`config.mk`:
```
export PLATFORM = asap7
export DESIGN_NAME = spi_rx_flat
export DESIGN_NICKNAME = d
export VERILOG_FILES = /design/src/rtl/spi_pkg.sv /design/src/rtl/spi_rx_if.sv /design/src/rtl/spi_rx_fifo.sv /design/src/rtl/spi_rx.sv /design/src/flat_wrapper.sv
export SDC_FILE = /design/constraint.sdc
export NUM_CORES = 1
export LEC_CHECK = 0
export ABC_AREA = 0
export ABC_CLOCK_PERIOD_IN_PS = 300
export BUFFER_PORTS_ARGS = -buffer_cell BUFx3_ASAP7_75t_R
export CORE_MARGIN = 1
export CORE_UTILIZATION = 57
export CORNER = TC
export CTS_BUF_LIST = BUFx4_ASAP7_75t_R
export DETAILED_ROUTE_END_ITERATION = 16
export PLACE_DENSITY = 0.83
export SLEW_MARGIN = 40
export SYNTH_ARGS = -nofsm -noshare
export SYNTH_HDL_FRONTEND = slang
export SYNTH_SLANG_ARGS = --single-unit
```
`constraint.sdc`:
```
# times in ps, capacitances in fF
create_clock -name clk_125mhz -period 300 [get_ports clk_125mhz]
set_input_delay 60 -clock clk_125mhz [delete_from_list [all_inputs] [get_ports clk_125mhz]]
set_output_delay 60 -clock clk_125mhz [all_outputs]
set_load 2 [all_outputs]
```
`src/rtl/spi_pkg.sv`:
```
// spi_pkg: shared constants, FSM encoding and read-word packing for the SPI
// 8-bit input receiver (spi_rx). Optional FIFO build macro: SPI_RX_FIFO_EN.
package spi_pkg;

  localparam int SPI_FRAME_BITS = 8;

  // Bit positions inside the memory-mapped read word
  localparam int RD_DC    = 8;
  localparam int RD_VALID = 9;
  localparam int RD_FERR  = 10;
  localparam int RD_OVF   = 11;

  // CPU address the integrator decodes to produce rd
  localparam logic [31:0] SPI_RX_ADDR = 32'h0000_ff1c;

  typedef enum logic [0:0] {
    SPI_RX_IDLE = 1'b0,
    SPI_RX_RECV = 1'b1
  } spi_rx_state_e;

  // Build {20'h0, ovf, ferr, valid, dc, data}; payload reads zero when nothing is buffered.
  function automatic logic [31:0] spi_rx_word(input logic       ovf,
                                              input logic       ferr,
                                              input logic       valid,
                                              input logic [8:0] entry);
    logic [31:0] w;
    w           = 32'h0000_0000;
    w[RD_OVF]   = ovf;
    w[RD_FERR]  = ferr;
    w[RD_VALID] = valid;
    w[RD_DC:0]  = valid ? entry : 9'h000;
    return w;
  endfunction

endpackage

```
`src/rtl/spi_rx_if.sv`:
```
// spi_rx_if: board-side SPI pins plus the CPU read strobe / read word / irq.
// The receiver uses the slave modport, the driving side the master modport.
interface spi_rx_if;
  logic        cs_in;
  logic        sck_in;
  logic        sdi_in;
  logic        dc_in;
  logic        rd;
  logic [31:0] rdata;
  logic        irq;

  modport slave  (input cs_in, sck_in, sdi_in, dc_in, rd, output rdata, irq);
  modport master (output cs_in, sck_in, sdi_in, dc_in, rd, input rdata, irq);
endinterface

```
`src/rtl/spi_rx_fifo.sv`:
```
// spi_rx_fifo: DEPTH-entry circular buffer of 9-bit {dc, data} frames.
// Only present in the SPI_RX_FIFO_EN build. Pointers carry one extra wrap
// bit so full and empty are told apart. A push while full is accepted when
// a pop happens in the same cycle.
`ifdef SPI_RX_FIFO_EN
module spi_rx_fifo #(
  parameter int DEPTH = 8
) (
  input  logic       clk_125mhz,
  input  logic       reset,
  input  logic       push,
  input  logic       pop,
  input  logic [8:0] din,
  output logic [8:0] dout,
  output logic       empty,
  output logic       full
);

  localparam int AW = $clog2(DEPTH);

  logic [AW:0] r_wptr;
  logic [AW:0] r_rptr;
  logic [8:0]  r_mem [DEPTH];
  logic        w_wr;
  logic        w_rd;

  assign empty = (r_wptr == r_rptr);
  assign full  = (r_wptr[AW] != r_rptr[AW]) && (r_wptr[AW-1:0] == r_rptr[AW-1:0]);
  assign w_rd  = pop & ~empty;
  assign w_wr  = push & (~full | w_rd);
  assign dout  = r_mem[r_rptr[AW-1:0]];

  // Advance read/write pointers on accepted pops and pushes.
  always_ff @(posedge clk_125mhz or posedge reset) begin
    if (reset) begin
      r_wptr <= {(AW+1){1'b0}};
      r_rptr <= {(AW+1){1'b0}};
    end else begin
      if (w_wr) r_wptr <= r_wptr + {{AW{1'b0}}, 1'b1};
      if (w_rd) r_rptr <= r_rptr + {{AW{1'b0}}, 1'b1};
    end
  end

  // Frame storage, cleared on reset so the head never shows stale data.
  always_ff @(posedge clk_125mhz or posedge reset) begin
    if (reset) begin
      for (int i = 0; i < DEPTH; i++) r_mem[i] <= 9'h000;
    end else if (w_wr) begin
      r_mem[r_wptr[AW-1:0]] <= din;
    end
  end

endmodule
`endif

```
`src/rtl/spi_rx.sv`:
```
// spi_rx: SPI slave receiver. Synchronises the asynchronous cs/sck/sdi/dc
// pins, deserialises MSB-first 8-bit frames tagged with D/C, and buffers them
// for the CPU (read word at 32'hff1c, irq = data available).
// Build option SPI_RX_FIFO_EN: DEPTH-entry FIFO; otherwise one holding register.
module spi_rx
  import spi_pkg::*;
#(
  parameter int DEPTH = 8
) (
  input logic     clk_125mhz,
  input logic     reset,
  spi_rx_if.slave bus
);

  // DEPTH only matters for the FIFO build; the legal range is 2..16, power of two.
  if ((DEPTH < 2) || (DEPTH > 16)) begin : g_depth_out_of_range
  end

  logic r_cs_s1, r_cs_s2, r_cs_s3;
  logic r_sck_s1, r_sck_s2, r_sck_s3;
  logic r_sdi_s1, r_sdi_s2;
  logic r_dc_s1, r_dc_s2;

  spi_rx_state_e             r_state;
  logic [3:0]                r_bitcnt;
  logic [SPI_FRAME_BITS-1:0] r_shreg;
  logic                      r_dc_lat;
  logic                      r_ferr;
  logic                      r_ovf;

  logic       w_sck_rise;
  logic       w_cs_rise;
  logic       w_push;
  logic [8:0] w_frame;
  logic       w_pop;
  logic       w_empty;
  logic       w_full;
  logic       w_valid;
  logic [8:0] w_head;

  // Two-flop synchronisers on every pin, third stage on cs/sck for edge detection.
  always_ff @(posedge clk_125mhz or posedge reset) begin
    if (reset) begin
      r_cs_s1  <= 1'b1; r_cs_s2  <= 1'b1; r_cs_s3  <= 1'b1;
      r_sck_s1 <= 1'b1; r_sck_s2 <= 1'b1; r_sck_s3 <= 1'b1;
      r_sdi_s1 <= 1'b0; r_sdi_s2 <= 1'b0;
      r_dc_s1  <= 1'b0; r_dc_s2  <= 1'b0;
    end else begin
      r_cs_s1  <= bus.cs_in;  r_cs_s2  <= r_cs_s1;  r_cs_s3  <= r_cs_s2;
      r_sck_s1 <= bus.sck_in; r_sck_s2 <= r_sck_s1; r_sck_s3 <= r_sck_s2;
      r_sdi_s1 <= bus.sdi_in; r_sdi_s2 <= r_sdi_s1;
      r_dc_s1  <= bus.dc_in;  r_dc_s2  <= r_dc_s1;
    end
  end

  assign w_sck_rise = r_sck_s2 & ~r_sck_s3;
  assign w_cs_rise  = r_cs_s2 & ~r_cs_s3;

  // A frame is complete when cs rises after exactly eight sck rising edges.
  assign w_push  = (r_state == SPI_RX_RECV) & w_cs_rise & (r_bitcnt == 4'd8);
  assign w_frame = {r_dc_lat, r_shreg};

  // Receive FSM: shift bits on sck rises, close the frame on cs rise, flag short/long frames.
  always_ff @(posedge clk_125mhz or posedge reset) begin
    if (reset) begin
      r_state  <= SPI_RX_IDLE;
      r_bitcnt <= 4'd0;
      r_shreg  <= {SPI_FRAME_BITS{1'b0}};
      r_dc_lat <= 1'b0;
      r_ferr   <= 1'b0;
    end else begin
      // A read clears the sticky error; a new error in the same cycle takes precedence below.
      if (bus.rd) r_ferr <= 1'b0;
      case (r_state)
        SPI_RX_IDLE: begin
          if (!r_cs_s2) begin
            r_bitcnt <= 4'd0;
            r_shreg  <= {SPI_FRAME_BITS{1'b0}};
            r_dc_lat <= 1'b0;
            r_state  <= SPI_RX_RECV;
          end
        end
        SPI_RX_RECV: begin
          if (w_cs_rise) begin
            r_state <= SPI_RX_IDLE;
            if (r_bitcnt != 4'd8) r_ferr <= 1'b1;
          end else if (w_sck_rise) begin
            r_shreg <= {r_shreg[SPI_FRAME_BITS-2:0], r_sdi_s2};
            if (r_bitcnt == 4'd0) r_dc_lat <= r_dc_s2;
            if (r_bitcnt != 4'd9) r_bitcnt <= r_bitcnt + 4'd1;
          end
        end
        default: r_state <= SPI_RX_IDLE;
      endcase
    end
  end

  assign w_valid = ~w_empty;
  assign w_pop   = bus.rd & w_valid;

`ifdef SPI_RX_FIFO_EN
  spi_rx_fifo #(.DEPTH(DEPTH)) u_fifo (
    .clk_125mhz (clk_125mhz),
    .reset      (reset),
    .push       (w_push),
    .pop        (w_pop),
    .din        (w_frame),
    .dout       (w_head),
    .empty      (w_empty),
    .full       (w_full)
  );
`else
  logic [8:0] r_hold;
  logic       r_hold_vld;

  assign w_head  = r_hold;
  assign w_empty = ~r_hold_vld;
  assign w_full  = r_hold_vld;

  // Single-entry holding register; a same-cycle read frees it for the incoming frame.
  always_ff @(posedge clk_125mhz or posedge reset) begin
    if (reset) begin
      r_hold     <= 9'h000;
      r_hold_vld <= 1'b0;
    end else if (w_push & (~r_hold_vld | w_pop)) begin
      r_hold     <= w_frame;
      r_hold_vld <= 1'b1;
    end else if (w_pop) begin
      r_hold_vld <= 1'b0;
    end
  end
`endif

  // Sticky overflow: a frame arrived with no room and no simultaneous read; a read clears it.
  always_ff @(posedge clk_125mhz or posedge reset) begin
    if (reset) begin
      r_ovf <= 1'b0;
    end else if (w_push & w_full & ~w_pop) begin
      r_ovf <= 1'b1;
    end else if (bus.rd) begin
      r_ovf <= 1'b0;
    end
  end

  assign bus.rdata = spi_rx_word(r_ovf, r_ferr, w_valid, w_head);
  assign bus.irq   = w_valid;

endmodule

```
`src/flat_wrapper.sv`:
```
// flat-port wrapper written by rule: the top's interface ports become plain ports
module spi_rx_flat import spi_pkg::*;
#(
  parameter int DEPTH = 8
)
  (clk_125mhz, reset, bus_cs_in, bus_sck_in, bus_sdi_in, bus_dc_in, bus_rd, bus_rdata, bus_irq);
  spi_rx_if bus_i ();
  input logic clk_125mhz;
  input logic reset;
  input wire logic [$bits(bus_i.cs_in)-1:0] bus_cs_in;
  input wire logic [$bits(bus_i.sck_in)-1:0] bus_sck_in;
  input wire logic [$bits(bus_i.sdi_in)-1:0] bus_sdi_in;
  input wire logic [$bits(bus_i.dc_in)-1:0] bus_dc_in;
  input wire logic [$bits(bus_i.rd)-1:0] bus_rd;
  output wire logic [$bits(bus_i.rdata)-1:0] bus_rdata;
  output wire logic [$bits(bus_i.irq)-1:0] bus_irq;
  assign bus_i.cs_in = bus_cs_in;
  assign bus_i.sck_in = bus_sck_in;
  assign bus_i.sdi_in = bus_sdi_in;
  assign bus_i.dc_in = bus_dc_in;
  assign bus_i.rd = bus_rd;
  assign bus_rdata = bus_i.rdata;
  assign bus_irq = bus_i.irq;
  spi_rx #(.DEPTH(DEPTH)) u_core (.clk_125mhz(clk_125mhz), .reset(reset), .bus(bus_i));
endmodule
```
`asap7_excerpts/config.mk`:
```
# Some lines of asap7/config.mk
# A value set with ?= is a default, which the design's own settings replace.
export DONT_USE_CELLS          = *x1p*_ASAP7* *xp*_ASAP7*
export DONT_USE_CELLS          += SDF* ICG*
export IO_PLACER_H             ?= M4
export IO_PLACER_V             ?= M5
export MIN_ROUTING_LAYER       ?= M2
export MIN_CLK_ROUTING_LAYER   ?= M4
export MAX_ROUTING_LAYER       ?= M7
```
`asap7_excerpts/tech.lef`:
```
# Some lines of asap7/lef/asap7_tech_1x_201209.lef
LAYER M2
  TYPE ROUTING ;
  DIRECTION HORIZONTAL ;
  WIDTH 0.018 ;
  PITCH 0.045 0.036 ;
END M2
LAYER M3
  TYPE ROUTING ;
  DIRECTION VERTICAL ;
  PITCH 0.036 ;
  WIDTH 0.018 ;
END M3
LAYER M4
  TYPE ROUTING ;
  DIRECTION HORIZONTAL ;
  PITCH 0.048 ;
  WIDTH 0.024 ;
END M4
LAYER M5
  TYPE ROUTING ;
  DIRECTION VERTICAL ;
  PITCH 0.048 ;
  WIDTH 0.024 ;
END M5
LAYER M6
  TYPE ROUTING ;
  DIRECTION HORIZONTAL ;
  PITCH 0.064 ;
  WIDTH 0.032 ;
END M6
LAYER M7
  TYPE ROUTING ;
  DIRECTION VERTICAL ;
  PITCH 0.064 ;
  WIDTH 0.032 ;
  TYPE ROUTING ;
  DIRECTION VERTICAL ;
END M7
# Some lines of asap7/lef/asap7sc7p5t_28_R_1x_220121a.lef
SITE asap7sc7p5t
  CLASS CORE ;
  SIZE 0.054 BY 0.270 ;
END asap7sc7p5t
```
`asap7_excerpts/setRC.tcl`:
```
# Some lines of asap7/setRC.tcl
# Resistance in kohm and capacitance in fF, per um of wire. Final timing uses extracted values instead.
set_layer_rc -layer M2 -resistance 4.62311E-02 -capacitance 1.84542E-01
set_layer_rc -layer M3 -resistance 3.63251E-02 -capacitance 1.53955E-01
set_layer_rc -layer M4 -resistance 2.03083E-02 -capacitance 1.89434E-01
set_layer_rc -layer M5 -resistance 1.93005E-02 -capacitance 1.71593E-01
set_layer_rc -layer M6 -resistance 1.18619E-02 -capacitance 1.76146E-01
set_layer_rc -layer M7 -resistance 1.25311E-02 -capacitance 1.47030E-01
set_wire_rc -signal -resistance 3.23151E-02 -capacitance 1.73323E-01
set_wire_rc -clock -resistance 5.13971E-02 -capacitance 1.44549E-01
```
`asap7_excerpts/cells.lib`:
```
/* Parts of the Liberty data used for synthesis and timing (excerpt, values as in the source). It
   holds, for a selection of cell families, the type with the most total area after synthesis of the
   first run. It also covers part of the worst setup path after synthesis of the first run. Some of
   that path's arcs have their delay table, in full. Further tables are examples, with their first
   few index points only. Units and nominal conditions, the same in each file, are given once. Other
   cells, attributes and tables are omitted. */
/* asap7/lib/NLDM/asap7sc7p5t_AO_RVT_TT_nldm_211120.lib.gz */
library (asap7sc7p5t_AO_RVT_TT_nldm_211120) {
  delay_model : table_lookup;
  capacitive_load_unit (1,ff);
  leakage_power_unit : "1pW";
  time_unit : "1ps";
  voltage_unit : "1V";
  nom_temperature : 25;
  nom_voltage : 0.7;
  operating_conditions (PVT_0P7V_25C) {
    process : 1;
    temperature : 25;
    voltage : 0.7;
  }
  lu_table_template (delay_template_7x7_x1) {
    variable_1 : input_net_transition;
    variable_2 : total_output_net_capacitance;
  }
  power_lut_template (power_template_7x7_x1) {
    variable_1 : input_transition_time;
    variable_2 : total_output_net_capacitance;
  }
  cell (AOI21x1_ASAP7_75t_R) {
    area : 0.11664;
    leakage_power () {
      value : 126.959;
    }
    pin (Y) {
      direction : output;
      function : "(!A1 * !B) + (!A2 * !B)";
      max_capacitance : 23.04;
      timing () {
        related_pin : "A2";
        timing_sense : negative_unate;
        timing_type : combinational;
        cell_rise (delay_template_7x7_x1) {
          index_1 ("5, 10, 20, 40, 80, 160, 320");
          index_2 ("0.36, 0.72, 1.44, 2.88, 5.76, 11.52, 23.04");
          values ( \
            "8.81627, 10.2534, 13.0825, 18.6841, 29.846, 52.1161, 96.6249", \
            "10.205, 11.6247, 14.4887, 20.0967, 31.2791, 53.5571, 98.0454", \
            "12.4691, 14.1163, 17.1697, 22.8172, 33.9947, 56.2696, 100.784", \
            "15.6743, 17.6764, 21.3561, 27.8388, 39.3208, 61.6117, 106.311", \
            "20.0445, 22.7222, 27.3163, 35.4464, 48.9634, 72.4076, 117.14", \
            "26.1347, 29.6034, 35.6474, 46.218, 63.007, 91.2883, 138.723", \
            "35.3782, 39.8761, 47.9934, 61.3944, 83.2175, 118.549, 175.997" \
          );
        }
      }
      internal_power () {
        related_pin : "B";
        when : "(!A1 * !A2)";
        rise_power (power_template_7x7_x1) {
          index_1 ("5, 10, 20");
          index_2 ("0.36, 0.72");
          values ( \
            "0.253657, 0.257604", \
            "0.247912, 0.252821", \
            "0.24765, 0.247589" \
          );
        }
      }
    }
    pin (A1) {
      direction : input;
      capacitance : 1.11252;
    }
    pin (A2) {
      direction : input;
      capacitance : 0.963289;
    }
    pin (B) {
      direction : input;
      capacitance : 1.13437;
    }
  }
}
/* asap7/lib/NLDM/asap7sc7p5t_INVBUF_RVT_TT_nldm_220122.lib.gz */
library (asap7sc7p5t_INVBUF_RVT_TT_nldm_211120) {
  cell (BUFx2_ASAP7_75t_R) {
    area : 0.0729;
    leakage_power () {
      value : 136.426;
    }
    pin (Y) {
      direction : output;
      function : "A";
      max_capacitance : 92.16;
    }
    pin (A) {
      direction : input;
      capacitance : 0.534279;
    }
  }
}
/* asap7/lib/NLDM/asap7sc7p5t_SEQ_RVT_TT_nldm_220123.lib */
library (asap7sc7p5t_SEQ_RVT_TT_nldm_220123) {
  power_lut_template (passive_power_template_7x1) {
    variable_1 : input_transition_time;
  }
  cell (DFFASRHQNx1_ASAP7_75t_R) {
    area : 0.37908;
    leakage_power () {
      value : 288.555;
    }
    pin (QN) {
      direction : output;
      function : "IQN";
      max_capacitance : 46.08;
    }
    pin (CLK) {
      direction : input;
      capacitance : 0.462899;
      internal_power () {
        when : "(!D * !RESETN * !SETN * !QN)";
        rise_power (passive_power_template_7x1) {
          index_1 ("5, 10, 20");
          values ( \
            "0.267014, 0.264108, 0.259228" \
          );
        }
      }
    }
    pin (D) {
      direction : input;
      capacitance : 0.561679;
    }
    pin (RESETN) {
      direction : input;
      capacitance : 0.73979;
    }
    pin (SETN) {
      direction : input;
      capacitance : 1.07945;
    }
    ff (IQN,IQNN) {
      clear : "!SETN";
      clocked_on : "CLK";
      next_state : "!D";
      preset : "!RESETN";
    }
  }
}
/* asap7/lib/NLDM/asap7sc7p5t_SIMPLE_RVT_TT_nldm_211120.lib.gz */
library (asap7sc7p5t_SIMPLE_RVT_TT_nldm_211120) {
  lu_table_template (delay_template_7x7_x1) {
    variable_1 : input_net_transition;
    variable_2 : total_output_net_capacitance;
  }
  cell (AND3x1_ASAP7_75t_R) {
    area : 0.08748;
    pin (Y) {
      direction : output;
      function : "(A * B * C)";
      max_capacitance : 46.08;
      timing () {
        related_pin : "C";
        timing_sense : positive_unate;
        timing_type : combinational;
        cell_rise (delay_template_7x7_x1) {
          index_1 ("5, 10, 20, 40, 80, 160, 320");
          index_2 ("0.72, 1.44, 2.88, 5.76, 11.52, 23.04, 46.08");
          values ( \
            "23.3016, 27.0503, 33.5195, 45.324, 68.1895, 113.614, 204.341", \
            "24.2844, 28.0267, 34.4878, 46.3021, 69.1707, 114.61, 205.326", \
            "26.0358, 29.7683, 36.2138, 48.0218, 70.8849, 116.319, 207.043", \
            "28.9377, 32.7618, 39.3041, 51.1692, 74.0579, 119.489, 210.214", \
            "33.3822, 37.2865, 43.9505, 56.0574, 79.0223, 124.483, 215.224", \
            "39.6781, 43.7865, 50.6245, 62.7533, 85.8418, 131.498, 222.377", \
            "48.1156, 52.6303, 59.9047, 72.4038, 95.6326, 141.312, 232.267" \
          );
        }
      }
    }
    pin (A) {
      direction : input;
      capacitance : 0.589755;
    }
    pin (B) {
      direction : input;
      capacitance : 0.553015;
    }
    pin (C) {
      direction : input;
      capacitance : 0.55229;
    }
  }
}
```
== The excerpt's cells in the synthesized netlist of the first run ==
Cells by type
  DFFASRHQNx1: count 36, area 13.647 µm²
  AOI21x1: count 17, area 1.983 µm²
  BUFx2: count 27, area 1.968 µm²
  AND3x1: count 11, area 0.962 µm²
  types not in the excerpt (23): count 72, area 6.517 µm²
  total: count 163, area 25.078 µm²

== Cell delays on the worst setup path before layout of the first run ==
No wires, ideal clock.
Launch
  path type: register to register
  launch clock arrival: 0.0 ps
Arc by arc
  DFFASRHQNx1: timing arc CLK->QN, edges rise->rise, input slew 0.0 ps, fanout 7, output load 4.73 fF, cell delay 72.3 ps, output arrival 72.3 ps
  AND3x1: timing arc C->Y, edges rise->rise, input slew 54.7 ps, fanout 2, output load 1.55 fF, cell delay 34.9 ps, output arrival 107.3 ps
  AND4x2: timing arc D->Y, edges rise->rise, input slew 20.6 ps, fanout 3, output load 2.76 fF, cell delay 42.8 ps, output arrival 150.1 ps
  NAND2x1: timing arc A->Y, edges rise->fall, input slew 23.0 ps, fanout 9, output load 8.66 fF, cell delay 34.9 ps, output arrival 185.0 ps
  AOI21x1: timing arc A2->Y, edges fall->rise, input slew 56.4 ps, fanout 1, output load 0.56 fF, cell delay 18.7 ps, output arrival 203.7 ps
End of the path
  arrival: 203.7 ps
  required time: 271.4 ps
  slack: 67.7 ps

==> metrics.log, run 1 <==
[metrics] largest area contributor in the synthesized netlist: DFFASRHQNx1_ASAP7_75t_R
[metrics] TritonCTS Buffers: 5
[metrics] sequential fraction of design power: 0.510
[metrics] peak supply drop: roughly 2.5 mV
[metrics] most frequent cell after synthesis: DFFASRHQNx1_ASAP7_75t_R
[metrics] Fmax achieved: between 3000 and 4000 MHz
[metrics] fraction of the cycle the final worst path needs: 0.9635
[metrics] depth of the most critical reg-to-reg path: 3
[metrics] switching fraction of total power: 0.3543
[metrics] clock skew after layout: about 3.2 ps
[metrics] number of flip-flops under the largest register name: 9
[metrics] Pre-antenna DRT Iters: 4
[metrics] fill cell count: between 200 and 250
[metrics] reported leakage power: roughly 18 nW
[metrics] number of core rows: 24
[metrics] final design area excluding fillers: around 29 µm²
[metrics] Register Area: ~14 µm²
[metrics] cell area power density: 14,330 nW/µm²
[metrics] shortest clock period the worst path allows after layout: 289.1 ps
[metrics] top cells by area in the synthesized netlist: DFFASRHQNx1_ASAP7_75t_R (54%), AOI21x1_ASAP7_75t_R (7.9%), BUFx2_ASAP7_75t_R (7.8%)
[metrics] number of flip-flops and latches in the synthesized netlist: 36
[metrics] number of nets in the layout: approximately 220
[metrics] setup TNS: 0 ps
[metrics] die width: approximately 8.6 µm
[metrics] Synth Flop Type: DFFASRHQNx1_ASAP7_75t_R
[metrics] via count of the first global-routing pass: 1,448
[metrics] combinational fraction of design power: 0.309
[metrics] design internal power: around 0.27 mW
[metrics] number of design rule violations left after detail routing: 0
[metrics] global-route wire length before repair: around 640 µm
[metrics] Yosys warnings: 1
[metrics] number of distinct library cells after synthesis: 27
[metrics] count of vias placed by the detailed router: roughly 1.5k
[metrics] crit end category: register
[metrics] number of vias per cell: about 5.7
[metrics] most instantiated cells after synthesis: DFFASRHQNx1_ASAP7_75t_R (36), BUFx2_ASAP7_75t_R (27), AOI21x1_ASAP7_75t_R (17), INVx1_ASAP7_75t_R (17), OA211x2_ASAP7_75t_R (13)
[metrics] register with the most flip-flops: u_core.r_hold
[metrics] area growth from synthesis to layout: 15.93%
[metrics] Initial Util: 0.5874
[metrics] max-cap violations: 0
[metrics] count of endpoints failing setup in the final report: 0
[metrics] register-to-register setup slack: around 11 ps
[metrics] routed wire length on M4: 35 µm
[metrics] placer's final routability congestion estimate: roughly 0.52
[metrics] violation count after the first detailed-routing iteration: 41
[metrics] highest fanout seen on the critical path: 16
[metrics] diode count: 0
[metrics] RSZ-0062 raised after global routing: no
[metrics] async set-reset flop share out of synthesis: 1.000
[metrics] height of the chip: 8.632 µm
[metrics] combined area of the multi-input logic cells: slightly above 8 µm²
[metrics] overall routed net length: 381 µm
[metrics] Final Hold Slack: approximately 3.6 ps
[metrics] Port Buf Inserts: 19
[metrics] RR Endpoint: u_core.r_bitcnt[0]$_DFFE_PP0P_
[metrics] kind of path behind the tightest hold check: in2reg
[metrics] HPWL after detailed placement: 301.4 µm
[metrics] Floorplan Core Area: between 40 and 50 µm²
[metrics] relative max-transition margin: 0.4549
[metrics] cell count after synthesis: 163
[metrics] WP data arrival: between 300 and 400 ps
[metrics] critical register-to-register path startpoint: u_core.r_state$_DFF_PP0_
[metrics] clock transition at the registers of the reported paths: 20 ps
[metrics] basic-gate share of the synthesized area counting and, or, nand and nor cells: 0.1343
[metrics] post-CTS setup repair buffer count: 0
[metrics] sequential area share after synthesis: 0.5442
[metrics] proportion of layout cells with a drive suffix above 1: 0.2361
[metrics] Max clock buf depth: 2
[metrics] aggregate global routing overflow: 0
[metrics] kind of start point of the critical path: register
[metrics] drt wl/cell: about 1.4 µm
[metrics] antenna viol nets, final: 0
[metrics] critical path data required time: roughly 340 ps
[metrics] registers with the highest flip-flop counts: u_core.r_hold (9), u_core.r_shreg (8), u_core.r_bitcnt (4)
[metrics] critical setup path kind: reg2reg
[metrics] average cell area after synthesis: between 0.15 and 0.2 µm²
[metrics] M3 WL: roughly 200 µm
[metrics] net switching power: about 0.15 mW
[metrics] cell area after synthesis: approximately 25 µm²
[metrics] Cells after DPL: 257
[metrics] launching element of the worst setup path: u_core.r_state$_DFF_PP0_
[metrics] transition time at the pin with the least slew margin: 174.4 ps
[metrics] adder-cell share of the synthesized area: 0
[metrics] post-synthesis compound-gate area fraction: 0.1878
[metrics] worst hold path depth: 1
[metrics] GRT Overall Usage: 0.06716
[metrics] XOR/XNOR share of the synthesized area: 0
[metrics] TritonCTS clock tree: built
[metrics] PostCTS Resize Cnt: 0
[metrics] post-detailed-placement cell area: between 20 and 30 µm²
[metrics] source-to-sink clock delay at the later pin of the worst-skew pair: between 50 and 60 ps
[metrics] cell at the root of the clock tree: BUFx4_ASAP7_75t_R
[metrics] # H-tree levels: 2
[metrics] clock power share: 0.181
[metrics] Synth top area share: 0.5442
[metrics] number of clock sinks: 36
[metrics] number of buffers inserted by hold repair at cts: 0
[metrics] non-filler cells, final: 264
[metrics] area of the die: between 70 and 80 µm²
[metrics] status: completed
[metrics] timing endpoint of the critical path: u_core.r_bitcnt[0]$_DFFE_PP0P_
[metrics] max-slew violations: 0
[metrics] pin count of the biggest net entering global routing: 20
[metrics] I/O pin count: 40
[metrics] largest family of logic cells by synthesized area: compound AO/OA/AOI/OAI gates
[metrics] sum of routed wire segments on M2: approximately 120 µm
[metrics] final hold violation count: 0
logic make-up (layout without fill, tap and decap cells):
logic type,after synthesis,count (layout)
AOI/OAI and AO/OA,40,40
buffers and inverters,49,48
and+or+nand+nor,36,36
other,2,56
DFF,36,36
per-layer routing:
metal	part of all wire	vias up	global-route usage
M4	0.092	25	0.03212
M1	-	567	-
M3	0.53	88	0.1367
M2	0.33	814	0.1310
M7	0	-	0
M5	0.050	0	0.02965
M6	0	0	0
power groups by stage:
stage               logic [mW]  clock network [mW]  registers [mW]
finish                   0.129              0.0755           0.212
global route             0.135              0.0815           0.215
CTS                      0.129              0.0766           0.213
detailed placement       0.129                   0           0.216
global placement         0.126                   0           0.215
floorplan                0.109                   0           0.213
worst max-delay path, cell delays in order, from the launching register on:
cell and delay [ps]:
DFFASRHQNx1_ASAP7_75t_R 110, OAI21x1_ASAP7_75t_R 61, NAND2x2_ASAP7_75t_R 56, AO22x1_ASAP7_75t_R 39
final cells by class:
class,instances,area share
Clock inverter,2,0.004012
Sequential cell,36,0.4694
Inverter,18,0.02758
Tap cell,48,0.04814
Tie cell,56,0.08425
Clock buffer,5,0.01755
Timing Repair Buffer,23,0.07121
Multi-Input combinational cell,76,0.2778
how the worst min path moves through the flow:
stage	to	from	slack, ps
global placement	u_core.r_cs_s2$_DFF_PP1_	u_core.r_cs_s1$_DFF_PP1_	47
detailed placement	u_core.r_sck_s2$_DFF_PP1_	u_core.r_sck_s1$_DFF_PP1_	48
floorplan	u_core.r_cs_s2$_DFF_PP1_	u_core.r_cs_s1$_DFF_PP1_	47
finish	u_core.r_sck_s1$_DFF_PP1_	bus_sck_in	4
global route	u_core.r_sck_s1$_DFF_PP1_	bus_sck_in	0.4
CTS	u_core.r_sck_s1$_DFF_PP1_	bus_sck_in	3
stage by stage:
step	utilization	worst slack, ps	total power [mW]
6_report	0.6810	10.94	0.4166
5_1_grt	0.6810	3.231	0.4313
4_1_cts	0.6810	13.75	0.4180
2_1_floorplan	-	67.67	0.3218
3_5_place_dp	0.6663	14.75	0.3451
3_3_place_gp	0.6663	22.23	0.3408
placed cells by master, fill, tap and decap left out:
master / count
AND2x2_ASAP7_75t_R: 3
AND3x1_ASAP7_75t_R: 11
AND4x2_ASAP7_75t_R: 2
AND5x1_ASAP7_75t_R: 1
AO21x1_ASAP7_75t_R: 3
AO221x1_ASAP7_75t_R: 1
AO22x1_ASAP7_75t_R: 1
AO32x1_ASAP7_75t_R: 1
AOI21x1_ASAP7_75t_R: 17
BUFx3_ASAP7_75t_R: 22
BUFx4_ASAP7_75t_R: 5
BUFx6f_ASAP7_75t_R: 1
DFFASRHQNx1_ASAP7_75t_R: 36
INVx1_ASAP7_75t_R: 17
INVx2_ASAP7_75t_R: 3
NAND2x1_ASAP7_75t_R: 3
NAND2x2_ASAP7_75t_R: 1
NAND3x1_ASAP7_75t_R: 1
NOR2x1_ASAP7_75t_R: 12
OA211x2_ASAP7_75t_R: 13
OAI21x1_ASAP7_75t_R: 1
OAI22x1_ASAP7_75t_R: 3
OR2x2_ASAP7_75t_R: 1
OR3x1_ASAP7_75t_R: 1
TIEHIx1_ASAP7_75t_R: 36
TIELOx1_ASAP7_75t_R: 20
Power figures use the tool's default switching activity.
==> run 2: changes to the inputs <==
--- a/config.mk
+++ b/config.mk
@@ -9,11 +9,11 @@
 export ABC_CLOCK_PERIOD_IN_PS = 300
 export BUFFER_PORTS_ARGS = -buffer_cell BUFx3_ASAP7_75t_R
 export CORE_MARGIN = 1
-export CORE_UTILIZATION = 57
+export CORE_UTILIZATION = 33
 export CORNER = TC
 export CTS_BUF_LIST = BUFx4_ASAP7_75t_R
+export CTS_CLUSTER_DIAMETER = 30
 export DETAILED_ROUTE_END_ITERATION = 16
-export PLACE_DENSITY = 0.83
 export SLEW_MARGIN = 40
 export SYNTH_ARGS = -nofsm -noshare
 export SYNTH_HDL_FRONTEND = slang
==> constraint.sdc (replaced) <==
# times in ps, capacitances in fF
create_clock -name clk_125mhz -period 300 [get_ports clk_125mhz]
set_input_delay 15 -clock clk_125mhz [delete_from_list [all_inputs] [get_ports clk_125mhz]]
set_output_delay 15 -clock clk_125mhz [all_outputs]
set_load 2 [all_outputs]
==> run 2 against run 1 <==
- worst setup slack improved by 43 ps
- register-to-register slack improved by 43 ps
- hold slack got worse by 1.5 ps
- count of clock-buffer cells in the layout rose by 1
- cell count rose by 12%
- sequential share of layout area fell by 2.6 points
- clock power rose by 12%
- via count rose by 0.94%
- largest cell class unchanged
==> metrics.log, run 2 (same netlist as run 1, synthesis figures left out) <==
[metrics] die width: 10.72 µm (+24%)
[metrics] critical setup path kind: reg2reg
[metrics] Floorplan Core Area: 72.32 µm² (+69%)
[metrics] setup TNS: 0 ps (unchanged)
[metrics] aggregate global routing overflow: 0 (unchanged)
[metrics] number of design rule violations left after detail routing: 0 (unchanged)
[metrics] area growth from synthesis to layout: 22.79%
[metrics] via count of the first global-routing pass: 1,474 (+1.8%)
[metrics] area of the die: 114.9 µm² (+54%)
[metrics] cells traversed along the worst timing path: AO21x1 > NAND2x2 > AO221x1
[metrics] design internal power: 0.2783 mW (+3.5%)
[metrics] Post-Route Utilization: 0.4258 (-0.2552)
[metrics] sequential fraction of design power: 0.492 (-0.018)
[metrics] critical path data required time: 338 ps (+2 ps)
[metrics] overall routed net length: 383 µm (+0.52%)
[metrics] source-to-sink clock delay at the later pin of the worst-skew pair: 55 ps (about the same)
[metrics] number of flip-flops under the largest register name: 9 (unchanged)
[metrics] violation count after the first detailed-routing iteration: 12 (-71%)
[metrics] reported leakage power: 19.67 nW (+7.6%)
[metrics] number of vias per cell: 5.112 (-9.7%)
[metrics] TritonCTS Buffers: 5 (unchanged)
[metrics] global-route wire length before repair: 644 µm (unchanged)
[metrics] max-slew violations: 0 (unchanged)
[metrics] register with the most flip-flops: u_core.r_hold
[metrics] net switching power: 0.1493 mW (+1.2%)
[metrics] TritonCTS clock tree: built
[metrics] I/O pin count: 40 (unchanged)
[metrics] kind of cell with the highest combined delay on the critical path: compound AO/OA/AOI/OAI gates
[metrics] shortest clock period the worst path allows after layout: 246.2 ps (-42.90 ps)
[metrics] delay of the slowest cell on the worst path: 78 ps (-32 ps)
[metrics] PostCTS Resize Cnt: 0 (unchanged)
[metrics] Fmax achieved: 4062 MHz (+17%)
[metrics] pin count of the biggest net entering global routing: 21 (+5.0%)
[metrics] minimum setup slack after placement: 55.31 ps (+40.56 ps)
[metrics] # H-tree levels: 2 (unchanged)
[metrics] register-to-register setup slack: 54 ps (+43 ps)
[metrics] number of nets in the layout: 239 (+7.2%)
[metrics] crit end category: register
[metrics] post-route total power: 0.4277 mW (+2.7%)
[metrics] clock transition at the registers of the reported paths: 22 ps (+2 ps)
[metrics] peak supply drop: 3.284 mV (+30%)
[metrics] Pre-antenna DRT Iters: 3 (-1)
[metrics] fill cell count: 395 (+67%)
[metrics] kind of start point of the critical path: register
[metrics] commonest cells after routing, fill and taps aside: DFFASRHQNx1_ASAP7_75t_R (36), TIEHIx1_ASAP7_75t_R (36), BUFx3_ASAP7_75t_R (24)
[metrics] RSZ-0062 raised after global routing: no
[metrics] WP data arrival: 284 ps (-41 ps)
[metrics] count of vias placed by the detailed router: 1,508 (+0.94%)
[metrics] drt wl/cell: 1.298 µm (-10%)
[metrics] number of core rows: 31 (+29%)
[metrics] Max clock buf depth: 2 (unchanged)
[metrics] Initial Util: 0.3468 (-0.2407)
[metrics] antenna viol nets, final: 0 (unchanged)
[metrics] GRT Overall Usage: 0.04440 (-0.02276)
[metrics] Port Buf Inserts: 19 (unchanged)
[metrics] non-filler cells, final: 295 (+12%)
[metrics] final hold violation count: 0 (unchanged)
[metrics] slack of the critical path: 53.84 ps (+42.90 ps)
[metrics] Buf/Inv on CP: 0 (unchanged)
[metrics] combinational fraction of design power: 0.310 (about the same)
[metrics] cell area power density: 13,890 nW/µm² (-3.1%)
[metrics] count of endpoints failing setup in the final report: 0 (unchanged)
[metrics] transition time at the pin with the least slew margin: 164.4 ps (-9.991 ps)
[metrics] Worst path slowest cell: DFFASRHQNx1_ASAP7_75t_R
[metrics] diode count: 0 (unchanged)
[metrics] status: completed
[metrics] placer's final routability congestion estimate: 0.5239 (+0.34%)
[metrics] fraction of the cycle the final worst path needs: 0.8205 (-0.1430)
[metrics] cell at the root of the clock tree: BUFx4_ASAP7_75t_R
[metrics] switching fraction of total power: 0.3491 (-0.005152)
[metrics] highest fanout seen on the critical path: 15 (-1)
[metrics] height of the chip: 10.72 µm (+24%)
[metrics] clock power share: 0.197 (+0.016)
[metrics] max-cap violations: 0 (unchanged)
[metrics] Cells after DPL: 273 (+6.2%)
[metrics] relative max-transition margin: 0.4861 (+0.03122)
[metrics] post-CTS setup repair buffer count: 0 (unchanged)
[metrics] kind of path behind the tightest hold check: in2reg
[metrics] registers with the highest flip-flop counts: u_core.r_hold (9), u_core.r_shreg (8), u_core.r_bitcnt (4)
[metrics] clock skew after layout: 3.549 ps (+0.3111 ps)
[metrics] HPWL after detailed placement: 296.8 µm (-1.5%)
[metrics] proportion of layout cells with a drive suffix above 1: 0.2918 (+0.05573)
[metrics] number of clock sinks: 36 (unchanged)
[run 2: cell types whose count changed in the layout (fill, tap and decap cells not counted)]
cell	change
BUFx2_ASAP7_75t_R	+14
BUFx3_ASAP7_75t_R	+2
BUFx4_ASAP7_75t_R	+1
INVx2_ASAP7_75t_R	-1
INVx3_ASAP7_75t_R	+1
[run 2: worst paths after layout]
path	start	to	cells past startpoint
min in group asynchronous	reset	u_core.r_sdi_s1$_DFF_PP0_	3
hold reg to reg	u_core.r_dc_s1$_DFF_PP0_	u_core.r_dc_s2$_DFF_PP0_	1
setup / recovery	u_core.r_state$_DFF_PP0_	u_core.r_bitcnt[3]$_DFFE_PP0P_	3
hold / removal	bus_rd	u_core.r_ovf$_DFFE_PP0P_	4
max in group asynchronous	reset	u_core.r_bitcnt[0]$_DFFE_PP0P_	4
setup reg to reg	u_core.r_state$_DFF_PP0_	u_core.r_bitcnt[3]$_DFFE_PP0P_	3
[run 2: worst reg2reg max path, stage delays in order (launching register included)]
cell	delay, ps
DFFASRHQNx1_ASAP7_75t_R	78
AO21x1_ASAP7_75t_R	62
NAND2x2_ASAP7_75t_R	50
AO221x1_ASAP7_75t_R	39
[run 2: power groups by stage]
stage          Clock [mW]  Sequential, mW  Combinational [mW]
4_1_cts            0.0867           0.211               0.134
5_1_grt            0.0900           0.214               0.141
3_5_place_dp            0           0.215               0.130
2_1_floorplan           0           0.213               0.109
6_report           0.0844           0.210               0.133
3_3_place_gp            0           0.215               0.130
[run 2: cell type report]
cell class	count	area [µm²]	area share
Tie cell	56	2.449	0.07955
Timing Repair Buffer	39	3.266	0.1061
Clock buffer	6	0.6124	0.01989
Inverter	18	0.8019	0.02604
Tap cell	62	1.808	0.05871
Clock inverter	2	0.1312	0.004261
Sequential cell	36	13.65	0.4432
Multi-Input combinational cell	76	8.077	0.2623
[run 2: metrics by stage]
| stage | hold WS [ps] | area (µm²) |
|---|---|---|
| after detailed placement | 19.10 | 29.03 |
| after CTS | 0.4779 | 30.79 |
| final | 2.047 | 30.79 |
| after floorplan | 4.624 | 27.44 |
| after global routing | 1.731 | 30.79 |
| after global placement | 19.07 | 29.03 |
[run 2: routing by layer]
| layer | global-route usage | vias up | routed length (µm) |
|---|---|---|---|
| M2 | 0.09289 | 820 | 148 |
| M1 | - | 600 | - |
| M7 | 0 | - | 0 |
| M5 | 0.02101 | 0 | 23 |
| M3 | 0.08015 | 64 | 173 |
| M4 | 0.02596 | 24 | 37 |
| M6 | 0 | 0 | 0 |
[run 2: repair_timing]
item | in CTS | in global routing
setup endpoints to repair | 0 | 0
endpoints found under the hold margin | 17 | 0
hold buffers | 14 | 0
==> run 3: changes to the inputs <==
--- a/config.mk
+++ b/config.mk
@@ -5,8 +5,8 @@
 export SDC_FILE = /design/constraint.sdc
 export NUM_CORES = 1
 export LEC_CHECK = 0
-export ABC_AREA = 0
-export ABC_CLOCK_PERIOD_IN_PS = 300
+export ABC_AREA = 1
+export ABC_CLOCK_PERIOD_IN_PS = 240
 export BUFFER_PORTS_ARGS = -buffer_cell BUFx3_ASAP7_75t_R
 export CORE_MARGIN = 1
 export CORE_UTILIZATION = 33
==> constraint.sdc (replaced) <==
# times in ps, capacitances in fF
create_clock -name clk_125mhz -period 240 [get_ports clk_125mhz]
set_input_delay 12 -clock clk_125mhz [delete_from_list [all_inputs] [get_ports clk_125mhz]]
set_output_delay 12 -clock clk_125mhz [all_outputs]
set_load 2 [all_outputs]
==> run 3 against run 2 <==
- non-clock buffer count is 8 higher
- maximum frequency is 8.1% higher
- synthesized cell count is 22% higher
- first-iteration DRC count grew to 3.0 times the previous value
- sequential power is 25% lower
- largest cell class unchanged
==> metrics.log, run 3 <==
[metrics] status: completed
[metrics] aggregate global routing overflow: 0 (unchanged)
[metrics] sequential area share after synthesis: 0.4850 (-0.05921)
[metrics] largest area contributor in the synthesized netlist: DFFASRHQNx1_ASAP7_75t_R
[metrics] area growth from synthesis to layout: 24.10%
[metrics] fill cell count: 433 (+9.6%)
[metrics] count of vias placed by the detailed router: 1,710 (+13%)
[metrics] number of nets in the layout: 287 (+20%)
[metrics] number of flip-flops under the largest register name: 9 (unchanged)
[metrics] Initial Util: 0.3440 (-0.002756)
[metrics] sequential fraction of design power: 0.438 (-0.054)
[metrics] clock skew after layout: 3.253 ps (-0.2963 ps)
[metrics] number of distinct library cells after synthesis: 23 (-15%)
[metrics] pin count of the biggest net entering global routing: 22 (+4.8%)
[metrics] proportion of layout cells with a drive suffix above 1: 0.2357 (-0.05613)
[metrics] M3 WL: 190 µm (+9.8%)
[metrics] peak supply drop: 2.357 mV (-28%)
[metrics] source-to-sink clock delay at the later pin of the worst-skew pair: 54 ps (about the same)
[metrics] async set-reset flop share out of synthesis: 1.000 (unchanged)
[metrics] violation count after the first detailed-routing iteration: 36 (+24)
[metrics] Synth Flop Type: DFFASRHQNx1_ASAP7_75t_R
[metrics] cell at the root of the clock tree: BUFx4_ASAP7_75t_R
[metrics] critical path data required time: 277 ps (-60 ps)
[metrics] average cell area after synthesis: 0.1414 µm² (-8.1%)
[metrics] reported leakage power: 23.03 nW (+17%)
[metrics] critical setup path kind: reg2reg
[metrics] number of vias per cell: 4.942 (-3.3%)
[metrics] PostCTS Resize Cnt: 0 (unchanged)
[metrics] height of the chip: 11.23 µm (+4.8%)
[metrics] shortest clock period the worst path allows after layout: 227.6 ps (-18.53 ps)
[metrics] max-cap violations: 0 (unchanged)
[metrics] area of the die: 126.2 µm² (+9.9%)
[metrics] crit end category: register
[metrics] # H-tree levels: 2 (unchanged)
[metrics] registers with the highest flip-flop counts: u_core.r_hold (9), u_core.r_shreg (8), u_core.r_bitcnt (4)
[metrics] highest fanout seen on the critical path: 10 (-5)
[metrics] number of clock sinks: 36 (unchanged)
[metrics] drt wl/cell: 1.217 µm (-6.3%)
[metrics] count of endpoints failing setup in the final report: 0 (unchanged)
[metrics] setup TNS: 0 ps (unchanged)
[metrics] I/O pin count: 40 (unchanged)
[metrics] relative max-transition margin: 0.5043 (+0.01813)
[metrics] sum of routed wire segments on M2: 174 µm (+18%)
[metrics] switching fraction of total power: 0.3832 (+0.03413)
[metrics] TritonCTS clock tree: built
[metrics] antenna viol nets, final: 0 (unchanged)
[metrics] RSZ-0062 raised after global routing: no
[metrics] final hold violation count: 0 (unchanged)
[metrics] clock power share: 0.270 (+0.073)
[metrics] placer's final routability congestion estimate: 0.5182 (-1.1%)
[metrics] Post-Route Utilization: 0.4269 (+0.001110)
[metrics] kind of start point of the critical path: register
[metrics] top cells by area in the synthesized netlist: DFFASRHQNx1_ASAP7_75t_R (48%), OAI21x1_ASAP7_75t_R (12%), NAND2x1_ASAP7_75t_R (8.1%)
[metrics] number of flip-flops and latches in the synthesized netlist: 36 (unchanged)
[metrics] number of design rule violations left after detail routing: 0 (unchanged)
[metrics] routed wire length on M4: 40 µm (+8.1%)
[metrics] HPWL after detailed placement: 327.1 µm (+10%)
[metrics] Synth top area share: 0.4850 (-0.05921)
[metrics] TritonCTS Buffers: 5 (unchanged)
[metrics] post-detailed-placement cell area: 33.05 µm² (+14%)
[metrics] Port Buf Inserts: 19 (unchanged)
[metrics] register with the most flip-flops: u_core.r_hold
[metrics] net switching power: 0.1372 mW (-8.1%)
[metrics] Yosys warnings: 1 (unchanged)
[metrics] via count of the first global-routing pass: 1,660 (+13%)
[metrics] Fmax achieved: 4393 MHz (+8.1%)
[metrics] final design area excluding fillers: 34.92 µm² (+13%)
[metrics] combinational fraction of design power: 0.292 (-0.018)
[metrics] cell count after synthesis: 199 (+22%)
[metrics] diode count: 0 (unchanged)
[metrics] GRT Overall Usage: 0.04431 (-0.00008506)
[metrics] commonest cells after routing, fill and taps aside: DFFASRHQNx1_ASAP7_75t_R (36), TIEHIx1_ASAP7_75t_R (36), INVx1_ASAP7_75t_R (31)
[metrics] WP data arrival: 265 ps (-19 ps)
[metrics] clock transition at the registers of the reported paths: 21 ps (about the same)
[metrics] cell area power density: 10,250 nW/µm² (-26%)
[metrics] transition time at the pin with the least slew margin: 158.6 ps (-5.803 ps)
[metrics] Floorplan Core Area: 81.79 µm² (+13%)
[metrics] number of core rows: 33 (+6.5%)
[metrics] die width: 11.23 µm (+4.8%)
[metrics] global-route wire length before repair: 721 µm (+12%)
[metrics] cell area after synthesis: 28.14 µm² (+12%)
[metrics] most frequent cell after synthesis: DFFASRHQNx1_ASAP7_75t_R
[metrics] fraction of the cycle the final worst path needs: 0.9485 (+0.1279)
[metrics] design internal power: 0.2208 mW (-21%)
[metrics] Max clock buf depth: 2 (unchanged)
[metrics] most instantiated cells after synthesis: DFFASRHQNx1_ASAP7_75t_R (36), INVx1_ASAP7_75t_R (31), OAI21x1_ASAP7_75t_R (30), NAND2x1_ASAP7_75t_R (26), BUFx2_ASAP7_75t_R (25)
[metrics] kind of path behind the tightest hold check: in2reg
[metrics] max-slew violations: 0 (unchanged)
[metrics] Pre-antenna DRT Iters: 3 (unchanged)
[metrics] overall routed net length: 421 µm (+9.9%)
run 3: cell count changes in the layout (fill, tap and decap cells not counted), moves of 3 or more:
cell and delta:
AND3x1_ASAP7_75t_R -11, AOI21x1_ASAP7_75t_R -16, BUFx2_ASAP7_75t_R +3, BUFx3_ASAP7_75t_R +5, INVx1_ASAP7_75t_R +14, INVx2_ASAP7_75t_R +3, NAND2x1_ASAP7_75t_R +23, NAND3x1_ASAP7_75t_R +10
NOR2x1_ASAP7_75t_R +4, OA211x2_ASAP7_75t_R -13, OAI21x1_ASAP7_75t_R +29
run 3: area by class of cell:
cell class                 instances  area, µm²  share of cell area
sequential                        36      13.65              0.3908
multi-input combinational         97      10.56              0.3023
timing repair buffer              47      3.922              0.1123
tie                               56      2.449             0.07015
tap                               66      1.925             0.05511
inverter                          37      1.793             0.05136
clock buffer                       5     0.5103             0.01461
clock inverter                     2     0.1166            0.003340
run 3: cell families (layout without fill, tap and decap cells):
| group | after synthesis | after routing | share of synthesized area |
|---|---|---|---|
| compound gates | 37 | 37 | 0.1518 |
| buf+inv | 64 | 91 | 0.1368 |
| flops | 36 | 36 | 0.4850 |
| other cells | 2 | 56 | 0.003109 |
| simple gates | 60 | 60 | 0.2233 |
run 3: power groups by stage:
stage                     registers (mW)  clock network (mW)  logic [mW]
after floorplan                    0.158                   0      0.0907
after CTS                          0.157              0.0989       0.105
after detailed placement           0.161                   0       0.101
after global routing               0.158               0.104       0.111
final                              0.157              0.0965       0.105
after global placement             0.160                   0       0.100
run 3: what timing repair did:
action,CTS,global route
setup buffers,0,0
hold buffers,17,0
hold endpoints to repair,15,0
run 3: final timing paths:
kind	start	endpoint	slack (ps)	cells past startpoint
min in group asynchronous	reset	u_core.r_sdi_s2$_DFF_PP0_	6	3
setup / recovery	u_core.r_bitcnt[0]$_DFFE_PP0P_	u_core.r_hold[5]$_DFFE_PP0P_	12	5
max in group asynchronous	reset	u_core.r_hold[4]$_DFFE_PP0P_	145	4
hold reg to reg	u_core.r_sdi_s1$_DFF_PP0_	u_core.r_sdi_s2$_DFF_PP0_	45	1
hold / removal	bus_sck_in	u_core.r_sck_s1$_DFF_PP1_	6	4
setup reg to reg	u_core.r_bitcnt[0]$_DFFE_PP0P_	u_core.r_hold[5]$_DFFE_PP0P_	12	5
run 3: critical path, cell delays in order, from the launching register on:
cell and delay (ps):
DFFASRHQNx1_ASAP7_75t_R 76, NAND2x1_ASAP7_75t_R 31, NOR2x1_ASAP7_75t_R 30, NAND2x2_ASAP7_75t_R 39, OAI21x1_ASAP7_75t_R 18, NAND2x1_ASAP7_75t_R 15
run 3: routing by layer:
layer / track usage / vias up / part of all wire
M7: 0 / - / 0
M6: 0 / 0 / 0
M5: 0.01575 / 0 / 0.036
M4: 0.02550 / 17 / 0.095
M3: 0.07895 / 69 / 0.45
M2: 0.09955 / 937 / 0.41
M1: - / 687 / -
run 3: stage by stage:
stage	setup slack, ps	power (mW)	std cells	hold WS (ps)
after CTS	12.17	0.3610	346	5.053
after global routing	1.007	0.3734	346	4.060
after floorplan	5.296	0.2490	253	1.624
after detailed placement	11.83	0.2613	322	16.09
final	12.36	0.3580	346	5.668
after global placement	14.77	0.2605	322	16.03
